### src/rtl/separar8_pkg.sv
// Shared types and constants for the separar8 score-byte unpacker.
package separar8_pkg;

  typedef enum logic [1:0] {
    IDLE    = 2'd0,
    SHOW_LO = 2'd1,
    SHOW_HI = 2'd2
  } state_t;

  localparam logic [1:0] DIG_NONE  = 2'b00;
  localparam logic [1:0] DIG_LO    = 2'b01;
  localparam logic [1:0] DIG_HI    = 2'b10;
  localparam logic [3:0] BLANK_NIB = 4'hF;

  function automatic logic nib_not_bcd(input logic [3:0] n);
    return n > 4'd9;
  endfunction

endpackage

### src/rtl/separar8_div.sv
// Digit hold counter: counts cycles within one digit slot, flags the last one.
module separar8_div #(
  parameter int REFRESH_DIV = 4
) (
  input  logic clock,
  input  logic reset,
  input  logic clear,
  output logic tc
);

  localparam int CW = $clog2(REFRESH_DIV + 1);

  logic [CW-1:0] count;

  always_ff @(posedge clock) begin
    if (reset || clear) count <= '0;
    else                count <= count + CW'(1);
  end

  assign tc = (count == CW'(REFRESH_DIV - 1));

endmodule

### src/rtl/separar8.sv
// Packed score byte -> time-multiplexed units/tens digit bus with one-hot select.
// Optional SEPARAR8_BCD_CHECK_EN: flags and blanks non-decimal nibbles.
module separar8
  import separar8_pkg::*;
#(
  parameter int REFRESH_DIV = 4
) (
  input  logic       clock,
  input  logic       reset,
  input  logic [7:0] byte_in,
  input  logic       in_valid,
  output logic       in_ready,
  output logic [3:0] nib_out,
  output logic [1:0] dig_sel,
  output logic       out_valid,
  output logic       bcd_err,
  output logic [1:0] dbg_state
);

  // Handshake: a byte transfers on a rising edge where in_valid && in_ready.
  // in_ready is high only in IDLE and on the last cycle of SHOW_HI, so a
  // frame always shows both digits of the same byte.

  state_t     state, state_n;
  logic [7:0] latched, latched_n;
  logic       tc, clear, xfer;

  function automatic logic [3:0] disp(input logic [3:0] n);
`ifdef SEPARAR8_BCD_CHECK_EN
    return nib_not_bcd(n) ? BLANK_NIB : n;
`else
    return n;
`endif
  endfunction

  separar8_div #(.REFRESH_DIV(REFRESH_DIV)) u_div (
    .clock (clock),
    .reset (reset),
    .clear (clear),
    .tc    (tc)
  );

  assign in_ready  = (state == IDLE) || (state == SHOW_HI && tc);
  assign xfer      = in_valid && in_ready;
  assign clear     = (state_n != state);
  assign dbg_state = state;

  always_comb begin
    state_n   = state;
    latched_n = latched;
    case (state)
      IDLE: begin
        if (xfer) begin
          state_n   = SHOW_LO;
          latched_n = byte_in;
        end
      end
      SHOW_LO: begin
        if (tc) state_n = SHOW_HI;
      end
      SHOW_HI: begin
        if (tc) begin
          state_n = SHOW_LO;
          if (xfer) latched_n = byte_in;
        end
      end
      default: state_n = IDLE;
    endcase
  end

  // Outputs are registered from the next state so they line up with it.
  always_ff @(posedge clock) begin
    if (reset) begin
      state     <= IDLE;
      latched   <= 8'h00;
      nib_out   <= 4'h0;
      dig_sel   <= DIG_NONE;
      out_valid <= 1'b0;
    end else begin
      state   <= state_n;
      latched <= latched_n;
      case (state_n)
        SHOW_LO: begin
          nib_out   <= disp(latched_n[3:0]);
          dig_sel   <= DIG_LO;
          out_valid <= 1'b1;
        end
        SHOW_HI: begin
          nib_out   <= disp(latched_n[7:4]);
          dig_sel   <= DIG_HI;
          out_valid <= 1'b1;
        end
        default: begin
          nib_out   <= 4'h0;
          dig_sel   <= DIG_NONE;
          out_valid <= 1'b0;
        end
      endcase
    end
  end

`ifdef SEPARAR8_BCD_CHECK_EN
  always_ff @(posedge clock) begin
    if (reset)     bcd_err <= 1'b0;
    else if (xfer) bcd_err <= nib_not_bcd(byte_in[7:4]) | nib_not_bcd(byte_in[3:0]);
  end
`else
  assign bcd_err = 1'b0;
`endif

endmodule

### config.mk
export PLATFORM = asap7
export DESIGN_NAME = separar8
export DESIGN_NICKNAME = d
export VERILOG_FILES = /design/src/rtl/separar8_pkg.sv /design/src/rtl/separar8_div.sv /design/src/rtl/separar8.sv
export SDC_FILE = /design/constraint.sdc
export NUM_CORES = 1
export LEC_CHECK = 0
export BUFFER_PORTS_ARGS = -buffer_cell BUFx2_ASAP7_75t_R
export CORE_MARGIN = 0.75
export CORE_UTILIZATION = 54
export CORNER = TC
export CTS_BUF_LIST = BUFx4_ASAP7_75t_R BUFx8_ASAP7_75t_R BUFx16f_ASAP7_75t_R
export DETAILED_ROUTE_END_ITERATION = 8
export GPL_ROUTABILITY_DRIVEN = 0
export GPL_TIMING_DRIVEN = 0
export PLACE_DENSITY_LB_ADDON = 0.3
export RECOVER_POWER = 25
export SETUP_SLACK_MARGIN = 50.0
export SLEW_MARGIN = 40
export SYNTH_ARGS = -nofsm -noshare
export SYNTH_HDL_FRONTEND = slang
export SYNTH_HIERARCHICAL = 1
export SYNTH_MINIMUM_KEEP_SIZE = 0
export SYNTH_SLANG_ARGS = --single-unit
### constraint.sdc
# times in ps, capacitances in fF
create_clock -name clock -period 305 [get_ports clock]
set_input_delay 15.25 -clock clock [delete_from_list [all_inputs] [get_ports clock]]
set_output_delay 15.25 -clock clock [all_outputs]
set_load 2 [all_outputs]
Word-level counts from Yosys, hierarchy flattened
Index checks and enable logic that the tools add are counted.
{"block": "classes", "add_sub_neg": 1, "eq_ne": 6, "n_mux": 10, "n_reduce_logical": 6}
{"operator": "$mux W8", "n": 2}
{"operator": "$pmux W8 S2", "n": 1}
{"operator": "$pmux W4 S2", "n": 1}
{"operator": "$mux W2", "n": 3}
{"operator": "$pmux W2 S3", "n": 1}
{"operator": "$eq A2 B1 Y1 const B", "n": 2}
{"operator": "$eq A2 B2 Y1 const B", "n": 2}
{"operator": "$pmux W2 S2", "n": 1}
{"operator": "$add A3 B1 Y3 const B", "n": 1}
{"operator": "$eq A3 B2 Y1 const B", "n": 1}
{"operator": "$logic_and A1 B1 Y1", "n": 2}
{"operator": "$logic_not A2 Y1", "n": 1}
{"operator": "$logic_or A1 B1 Y1", "n": 2}
{"operator": "$ne A2 B2 Y1", "n": 1}
{"operator": "$reduce_or A2 Y1", "n": 1}
{"operator": "$mux W1", "n": 1}
{"block": "totals", "reg_bits": 20, "input_bits": 11, "output_inout_bits": 11, "word_cells": 29}

Depth between registers and ports, before layout
Gate-level depths: netlist (run 1).
{"block": "depth", "word_depth": 9, "ltp_mapped": 7, "depth_no_buf": 7}

Hierarchy
Netlist (run 1), hierarchy kept.
{"module": "separar8", "instances": 1, "cells_per_inst": 97, "area_each_um2": 12.597, "seq_area_each_um2": 4.957}
{"module": "separar8_div", "instances": 1, "cells_per_inst": 13, "area_each_um2": 1.793, "seq_area_each_um2": 0.875}

Worst setup path after synthesis (run 1)
Ideal clock, no wire load.
{"block": "synth_timing", "kind": "flip-flop to flip-flop", "from": "register u_div.count[0]", "to": "register u_div.count[2]", "setup_ps": 20.1, "arrival_time_ps": 226.8, "slack_ps": 58.0, "stages_incl_launch_ff": 8, "path_buffers": 0, "path_cell_list": "DFFHQNx1 -> INVx1 -> AND3x1 -> OR2x2 -> NOR2x1 -> AOI21x1 -> NOR2x1 -> AND3x2"}
{"block": "synth_between", "elab_chain_len": 8}
{"element": "start, declared", "line": "separar8_div.sv:13", "text": "logic [CW-1:0] count;"}
{"element": "start signal, assigned", "line": "separar8_div.sv:17", "text": "else count <= count + CW'(1);"}
{"element": "$eq A3 B2 Y1 *", "line": "separar8_div.sv:20", "text": "assign tc = (count == CW'(REFRESH_DIV - 1));"}
{"element": "via tc", "line": "separar8.sv:26", "text": "logic tc, clear, xfer;"}
{"element": "$logic_and A1 B1 Y1", "line": "separar8.sv:43", "text": "assign in_ready = (state == IDLE) || (state == SHOW_HI && tc);"}
{"element": "$logic_or A1 B1 Y1", "line": "separar8.sv:43"}
{"element": "$logic_and A1 B1 Y1", "line": "separar8.sv:44", "text": "assign xfer = in_valid && in_ready;"}
{"element": "$mux W2", "line": "separar8.sv:53", "text": "if (xfer) begin"}
{"element": "$pmux W2 S3 *", "line": "separar8.sv:51", "text": "case (state)"}
{"element": "$ne A2 B2 Y1 *", "line": "separar8.sv:45", "text": "assign clear = (state_n != state);"}
{"element": "via clear", "line": "separar8.sv:26"}
{"element": "$logic_or A1 B1 Y1 *", "line": "separar8_div.sv:16", "text": "if (reset || clear) count <= '0;"}
Mark *: on every way through the listed nets, which the timed path passes. The rest lies on a longest branch.
A chain may end at the register's enable or synchronous reset.

Worst setup path in the final report (run 1)
{"block": "layout_timing", "from": "register u_div.count[0]", "to": "output port in_ready"}
{"block": "layout_between", "elab_chain_len": 3}
{"element": "$eq A3 B2 Y1", "line": "separar8_div.sv:20"}
{"element": "via tc", "line": "separar8.sv:26"}
{"element": "$logic_and A1 B1 Y1", "line": "separar8.sv:43"}
{"element": "$logic_or A1 B1 Y1", "line": "separar8.sv:43"}
{"element": "end, declared", "line": "separar8.sv:12", "text": "output logic in_ready,"}
The timed path passes the listed nets, and every way through them passes these cells.

==> out/qor.yml, run 1 <==
run_status:
  outcome: "finished, final reports clean"
cts:
  ctsHtreeMaxLevel: 1
  cts_tree: "built"
  cts.clk_slew.worst_paths_ps: 23
  cts_root_buf: "BUFx4"
  cts.sinks: 20
  cts.path.max_buffers: 2
  clk_latency_ps: 52
  cts_buffers: 3
synthesis:
  synth_fp_nets: 121
  avgSynthCellArea_um2: 0.131
  synth_top_area_cell: "DFFHQNx1"
  synth-seq-area-share_pct: 40.5
  synth_area_um2: 14.4
  ys_ff_latch: 20
  ys_warn_count: 33
  synth_area_leaders: "DFFHQNx1 (41%), OA211x2 (8.1%), OA21x2 (7.8%)"
  synth_cells: 110
  synth_cell_types: 27
  synth_top_area_share_pct: 40.5
worst_setup_path:
  start_kind: "flop"
  crit_end: "in_ready"
  r2r-start: "u_div/count[0]"
  crit_type: "reg2out"
  rrSetupSlack_ps: 65
  end_kind: "output pin"
  worstPathArrival_ps: 233
  worstPathRequired_ps: 290
  cp-startpoint: "u_div/count[0]"
  cp_max_fo: 2
  r2r-end: "nib_out[0]"
  reg2regPathDepth: 7
drt:
  routed_wirelength_um: 251
  vias: 1085
  drc: 0
  viasPerCell: 5.93
  ant_nets: 0
  drt_iter0_markers: 35
  dr_wl_m4_um: 27
  drt_first_pass_iters: 2
  wl_per_cell_um: 1.37
  drt-m2-wl_um: 83
  m3_length_um: 132
cells_and_area:
  area_growth_syn_to_layout_pct: 29.3
  nets: 159
  n_fill_cell: 135
  finish.instance_area_um2: 18.6
  drive_above_1_share_pct: 53.1
  diodes: 0
  utilization_pct: 74.6
sta:
  drv_slew: 0
  worst_pin_slew_ps: 51.5
  clock_skew_ps: 2.22
  rsz0062_at_grt: "false"
  period_share_pct: 81.3
  relSlewSlack_pct: 83.9
  setup_tns_ps: 0
  hold_violations: 0
  setup_violations: 0
  fmax_ghz: 4.03
  period_minus_slack_ps: 248
grt:
  grt_max_degree: 13
  gr-usage-all-layers_pct: 7.56
  grt_pass1_vias: 1032
  grt-ovfl-total: 0
  grt_pass1_wl_um: 420
die:
  num_rows: 18
  start_util_pct: 57.7
  io_pins: 22
  die_area_um2: 44.4
  die_h_um: 6.66
  die_w_um: 6.66
  core_um2: 24.9
power:
  p_leak_uw: 0.0174
  power.density_nw_per_um2: 8920
  total_power_uw: 166
  vdd_drop_max_v: 0.00415
placement:
  hpwl_um: 171
  place_area_um2: 16.8
  io_buffers: 19
min_path:
  min_path_type: "in2reg"
  hold_start: "reset"
job:
  maxCapViolations: 0
-- cell type report --
| type | count | area [µm²] | area share, % |
|---|---|---|---|
| tie | 1 | 0.0437 | 0.235 |
| inverter | 21 | 0.977 | 5.25 |
| tap | 36 | 1.05 | 5.64 |
| timing repair buffer | 33 | 2.49 | 13.4 |
| clock inverter | 1 | 0.0729 | 0.392 |
| multi-input combinational | 60 | 6.72 | 36.1 |
| clock buffer | 3 | 0.306 | 1.65 |
| buffer | 8 | 1.11 | 5.96 |
| sequential | 20 | 5.83 | 31.3 |
-- metrics by stage --
stage          hold slack (ps)  std cells  setup slack (ps)
6_report                  7.34        183              57.1
5_1_grt                   8.85        183              51.6
4_1_cts                   7.53        183              54.6
3_5_place_dp              50.6        165              39.5
3_3_place_gp              50.9        165              42.1
2_1_floorplan             30.5        110              58.0
-- layout by cell type, fill, tap and decap left out, drive strengths merged --
cell / instances
BUF: 44
INV: 22
DFFHQN: 20
OA21: 11
OA211: 10
AO21: 8
AO32: 8
AO22: 4
AND2: 4
NOR2: 3
AND3: 3
OR2: 2
OAI21: 2
AOI21: 1
NAND2: 1
OA31: 1
TIELO: 1
XOR2: 1
OR3: 1
-- cells in the mapped netlist (all sizes together) --
cell type	count
OAI21	2
NAND2	1
AO21	8
OR2	2
AND3	3
XOR2	1
TIELO	1
INV	21
NOR2	3
AND2	4
OA21	11
OA211	10
BUF	8
AO32	8
DFFHQN	20
OR3	1
AO22	4
AOI21	1
OA31	1
-- critical path: stages, from the launching register on --
cell and delay (ps):
DFFHQNx1 58, INVx1 13, AND3x4 29, OR2x2 26, BUFx6f 18, AND2x4 17
BUFx3 18
-- routing by layer --
metal / GRT usage (%) / part of all wire [%]
M2: 15.4 / 33
M3: 16.7 / 53
M4: 2.25 / 11
M5: 2.33 / 3.2
M6: 0 / 0
M7: 0 / 0
-- state kept, by name (all words and copies together) (netlist names) --
signal,count
out_valid,1
latched,8
dig_sel,2
u_div/count,3
dbg_state,2
nib_out,4
-- kinds of logic (layout without fill, tap and decap cells) --
kind of cell    Yosys count  count (layout)  share of synthesized area, %
simple gates             14              14                          9.02
buf+inv                  29              66                          14.1
compound gates           45              45                          34.9
other cells               1               1                         0.304
flops                    20              20                          40.5
xor+xnor                  1               1                          1.22
-- power by group --
group	switching [µW]	leakage (µW)	internal, µW	total, µW
clock	24.9	0.000435	19.2	44.1
sequential	1.69	0.00449	83.0	84.7
combinational	16.3	0.0125	20.8	37.1
total	42.9	0.0174	123	166
-- worst min path at each step --
stage,end,cells past startpoint
after floorplan,u_div/count[2],2
after global routing,u_div/count[2],4
after global placement,latched[5],2
after detailed placement,u_div/count[2],3
after CTS,u_div/count[2],4
final,u_div/count[2],4
-- repair_timing --
action	CTS	global route
resized for setup	4	3
hold buffers	9	0
endpoints found under the hold margin	11	0
pin swaps	2	2
setup buffers	5	0
endpoints found under the setup margin	8	2
(Power assumes the default switching activity.)
==> run 2, diff against run 1 <==
- clock period: 305 -> 254 ps (I/O delays scaled with it)
==> out/qor.yml, run 2 (synthesis results as in run 1) <==
cts:
  cts_buffers: 3  # unchanged
  cts_root_buf: "BUFx4"  # unchanged
  clk_latency_ps: 53  # was 52 ps
  cts_tree: "built"  # unchanged
  ctsHtreeMaxLevel: 1  # unchanged
  cts.path.max_buffers: 2  # unchanged
  cts.clk_slew.worst_paths_ps: 23  # about the same
  cts.sinks: 20  # unchanged
grt:
  grt_max_degree: 13  # unchanged
  grt_pass1_vias: 1065  # was 1,032
  grt_pass1_wl_um: 437  # was 420 µm
  grt-ovfl-total: 0  # unchanged
  gr-usage-all-layers_pct: 7.97  # was 7.56%
worst_setup_path:
  rrSetupSlack_ps: 12  # was 65 ps
  cp_cell_sequence: "INVx1 > AND3x4 > OR2x6 > BUFx12f > AND2x4 > BUFx6f"  # was INVx1 > AND3x4 > OR2x2 > BUFx6f > AND2x4 > BUFx3
  cp_max_fo: 2  # unchanged
  start_kind: "flop"  # unchanged
  reg2regPathDepth: 8  # was 7
  worstPathArrival_ps: 231  # was 233 ps
  r2r-end: "latched[4]"  # was nib_out[0]
  end_kind: "output pin"  # unchanged
  r2r-start: "u_div/count[0]"  # unchanged
  critPathMaxStageDelay_ps: 57  # was 58 ps
  crit_path_top_delay_cell: "DFFHQNx1"  # unchanged
  worstPathRequired_ps: 241  # was 290 ps
  crit_type: "reg2out"  # unchanged
sta:
  fmax_ghz: 4.11
  drv_slew: 0  # unchanged
  period_minus_slack_ps: 243
  setup_violations: 0  # unchanged
  worst_pin_slew_ps: 36.4  # was 51.5 ps
  rsz0062_at_grt: "true"  # was false
  clock_skew_ps: 2.57  # was 2.22 ps
  period_share_pct: 95.8
  relSlewSlack_pct: 88.6  # was 83.9%
  setup_tns_ps: 0  # unchanged
  hold_violations: 0  # unchanged
  timing.hold.ws_ps: 4.68  # was 7.34 ps
drt:
  ant_nets: 0  # unchanged
  viasPerCell: 5.91  # was 5.93
  wl_per_cell_um: 1.39  # was 1.37 µm
  drt_first_pass_iters: 2  # unchanged
  drc: 0  # unchanged
  drt_iter0_markers: 14  # was 35
  routed_wirelength_um: 260  # was 251 µm
  vias: 1106  # was 1,085
cells_and_area:
  largest_reg_flops: 8  # unchanged
  layout.area.seq_um2: 5.83  # unchanged
  area_growth_syn_to_layout_pct: 35.5  # was 29.3%
  fin_cells: 187  # was 183
  diodes: 0  # unchanged
  n_fill_cell: 119  # was 135
  finish.instance_area_um2: 19.5  # was 18.6 µm²
  drive_above_1_share_pct: 56.3  # was 53.1%
  final_cell_mix: "BUFx2 (29), DFFHQNx1 (20), INVx1 (18)"  # was BUFx2 (29), DFFHQNx1 (20), INVx1 (19)
  top_register: "latched"  # unchanged
  final_common_cell: "BUFx2"  # unchanged
  nets: 163  # was 159
  top_regs: "latched: 8 flops, nib_out: 4 flops, u_div/count: 3 flops"  # unchanged
  multiInputGateArea_um2: 6.88  # was 6.72 µm²
min_path:
  hold_start: "reset"  # unchanged
  min_path_type: "in2reg"  # unchanged
  hold_depth: 4  # unchanged
  min_to: "u_div/count[2]"  # unchanged
die:
  die_h_um: 6.66  # unchanged
  core_um2: 24.9  # unchanged
  die_w_um: 6.66  # unchanged
  num_rows: 18  # unchanged
  start_util_pct: 57.7  # unchanged
  die_area_um2: 44.4  # unchanged
  io_pins: 22  # unchanged
placement:
  numPlacedInstances: 165  # unchanged
  place_area_um2: 17.0  # was 16.8 µm²
  io_buffers: 19  # unchanged
  hpwl_um: 181  # was 171 µm
run_status:
  outcome: "finished, final reports clean"  # unchanged
power:
  p_leak_uw: 0.0199  # was 0.0174 µW
  power.density_nw_per_um2: 10300  # was 8920 nW/µm²
  vdd_drop_max_v: 0.00554  # was 0.00415 V
  total_power_uw: 201  # was 166 µW
job:
  maxCapViolations: 0  # unchanged
run 2: worst max path at each step:
stage	from	endpoint	slack, ps	depth (start not counted)
global placement	u_div/count[0]	nib_out[3]	10	6
floorplan	u_div/count[0]	latched[1]	23	6
CTS	u_div/count[1]	in_ready	9	6
detailed placement	u_div/count[0]	latched[4]	9	6
finish	u_div/count[0]	in_ready	11	6
global route	u_div/count[0]	in_ready	4	6
run 2: timing repair:
item                       4_1_cts  5_1_grt
setup buffers                    7        2
gates resized for setup         12        3
setup endpoints to repair       20       20
hold buffers                     9        0
pin swaps                        3        2
hold endpoints to repair        11        0
run 2: where the power goes:
part / switching (µW) / internal (µW)
clock network: 30.6 / 23.1
registers: 1.98 / 99.6
logic: 20.1 / 25.9
total: 52.7 / 149
run 2: stage by stage:
| stage | setup WS, ps | utilization, % |
|---|---|---|
| 2_1_floorplan | 22.5 | - |
| 3_3_place_gp | 10.4 | 68.1 |
| 3_5_place_dp | 9.25 | 68.1 |
| 4_1_cts | 8.95 | 76.8 |
| 5_1_grt | 4.02 | 78.2 |
| 6_report | 10.8 | 78.2 |
run 2: metal layers:
layer	GRT usage (%)	wire length, µm	up-vias
M2	15.7	92	561
M7	0	0	-
M3	17.5	135	68
M6	0	0	0
M1	-	-	458
M4	2.35	21	19
M5	3.14	11	0
run 2: critical path: cells and delay by family (launching register included):
family | cells | cell delay, ps
and+or+nand+nor | 3 | 74
buffers and inverters | 3 | 46
DFF | 1 | 57
run 2: layout make-up:
class / count / share of cell area, %
buffer: 8 / 6.28
clock buffer: 3 / 1.57
clock inverter: 1 / 0.374
inverter: 21 / 5.16
multi-input combinational: 60 / 35.3
sequential: 20 / 29.9
tap: 36 / 5.39
tie: 1 / 0.224
timing repair buffer: 37 / 15.8
==> run 3, diff against run 2 <==
- MAX_ROUTING_LAYER: not set -> M5
==> out/qor.yml, run 3 (synthesis results as in run 1) <==
run_status:
  outcome: "finished, final reports clean"  # unchanged
sta:
  clock_skew_ps: 2.64  # was 2.57 ps
  setup_tns_ps: 0  # unchanged
  setup_violations: 0  # unchanged
  rsz0062_at_grt: "true"  # unchanged
  fin_ws_ps: 11.3  # was 10.8 ps
  period_minus_slack_ps: 243  # about the same
  fmax_ghz: 4.12  # was 4.11 GHz
  period_share_pct: 95.5  # was 95.8%
  relSlewSlack_pct: 88.8  # was 88.6%
  worst_pin_slew_ps: 35.8  # was 36.4 ps
  drv_slew: 0  # unchanged
  hold_violations: 0  # unchanged
cts:
  clk_latency_ps: 52  # was 53 ps
  cts.clk_slew.worst_paths_ps: 24  # was 23 ps
  cts_root_buf: "BUFx4"  # unchanged
  cts.sinks: 20  # unchanged
  cts_tree: "built"  # unchanged
  ctsHtreeMaxLevel: 1  # unchanged
  cts_buffers: 3  # unchanged
  cts.path.max_buffers: 2  # unchanged
min_path:
  hold_depth: 4  # unchanged
  min_path_type: "in2reg"  # unchanged
drt:
  drc: 0  # unchanged
  drt_iter0_markers: 20  # was 14
  viasPerCell: 5.74  # was 5.91
  ant_nets: 0  # unchanged
  drt_first_pass_iters: 3  # was 2
  routed_wirelength_um: 257  # was 260 µm
  vias: 1073  # was 1,106
  wl_per_cell_um: 1.37  # was 1.39 µm
cells_and_area:
  n_fill_cell: 119  # unchanged
  diodes: 0  # unchanged
  nets: 163  # unchanged
  final_common_cell: "BUFx2"  # unchanged
  final_cell_mix: "BUFx2 (29), DFFHQNx1 (20), INVx1 (18)"  # unchanged
  top_register: "latched"  # unchanged
  multiInputGateArea_um2: 6.88  # unchanged
  drive_above_1_share_pct: 56.3  # unchanged
  top_regs: "latched: 8 flops, nib_out: 4 flops, u_div/count: 3 flops"  # unchanged
  largest_reg_flops: 8  # unchanged
  area_growth_syn_to_layout_pct: 35.5  # unchanged
  layout.area.seq_um2: 5.83  # unchanged
worst_setup_path:
  critPathMaxStageDelay_ps: 57  # about the same
  cp_cell_sequence: "INVx1 > AND3x4 > OR2x6 > BUFx12f > AND2x4 > BUFx6f"  # unchanged
  worstPathRequired_ps: 241  # about the same
  end_kind: "output pin"  # unchanged
  worstPathArrival_ps: 230  # was 231 ps
  crit_path_top_delay_cell: "DFFHQNx1"  # unchanged
  cp_max_fo: 2  # unchanged
  reg2regPathDepth: 8  # unchanged
  crit_type: "reg2out"  # unchanged
  start_kind: "flop"  # unchanged
die:
  die_w_um: 6.66  # unchanged
  die_area_um2: 44.4  # unchanged
  start_util_pct: 57.7  # unchanged
  die_h_um: 6.66  # unchanged
  core_um2: 24.9  # unchanged
  io_pins: 22  # unchanged
  num_rows: 18  # unchanged
grt:
  gr-usage-all-layers_pct: 10.4  # was 7.97%
  grt_pass1_vias: 1068  # was 1,065
  grt_pass1_wl_um: 437  # unchanged
  grt_max_degree: 13  # unchanged
  grt-ovfl-total: 0  # unchanged
placement:
  hpwl_um: 181  # unchanged
  pre_cts_ws_ps: 9.22  # was 9.25 ps
  io_buffers: 19  # unchanged
job:
  maxCapViolations: 0  # unchanged
power:
  vdd_drop_max_v: 0.00554  # about the same
  p_leak_uw: 0.0199  # unchanged
  power.density_nw_per_um2: 10300  # about the same
[run 3: cell counts in the layout (fill, tap and decap cells not counted)]
Identical to the previous run, type by type.
[run 3: worst paths after layout]
check                   end  slack [ps]           start
max                in_ready          11  u_div/count[0]
min reg2reg  u_div/count[0]          82  u_div/count[0]
max reg2reg      latched[4]          12  u_div/count[0]
min          u_div/count[2]           5           reset
[run 3: layout make-up]
class | instances | share of cell area (%)
buffer | 8 | 6.28
tie | 1 | 0.224
inverter | 21 | 5.16
timing repair buffer | 37 | 15.8
sequential | 20 | 29.9
tap | 36 | 5.39
multi-input combinational | 60 | 35.3
clock inverter | 1 | 0.374
clock buffer | 3 | 1.57
[run 3: power breakdown]
group	switching, µW	total (µW)	internal [µW]
logic	20.1	46.0	25.9
clock network	30.6	53.7	23.1
registers	1.97	102	99.6
[run 3: timing repair]
| item | 4_1_cts | 5_1_grt |
|---|---|---|
| pin swaps | 3 | 2 |
| gates resized for setup | 12 | 3 |
| endpoints found under the setup margin | 20 | 20 |
| setup buffers | 7 | 2 |
| hold buffers | 9 | 0 |
| endpoints found under the hold margin | 11 | 0 |
[run 3: stage by stage]
step | util, % | cells | hold WS, ps | cell area (µm²) | total power (µW)
after floorplan | - | 110 | 27.8 | 14.6 | 137
after global placement | 68.1 | 165 | 48.3 | 17.0 | 145
after detailed placement | 68.1 | 165 | 48.7 | 17.0 | 145
after CTS | 76.8 | 185 | 5.51 | 19.1 | 201
after global routing | 78.2 | 187 | 4.82 | 19.5 | 208
final | 78.2 | 187 | 4.98 | 19.5 | 201
[run 3: critical path, delay by kind of cell, from the launching register on]
| family | cells | cell delay (ps) |
|---|---|---|
| buffers and inverters | 3 | 46 |
| DFF | 1 | 57 |
| and+or+nand+nor | 3 | 74 |
[run 3: routing by layer]
metal  up-vias  wire (µm)  global-route usage, %  part of all wire [%]
M1         458          -                      -                     -
M2         542         91                   15.9                    35
M3          58        135                   17.3                    53
M4          15         19                   2.15                   7.4
M5           0         11                   3.35                   4.3
M6           0          0                      -                     0
M7           -          0                      -                     0
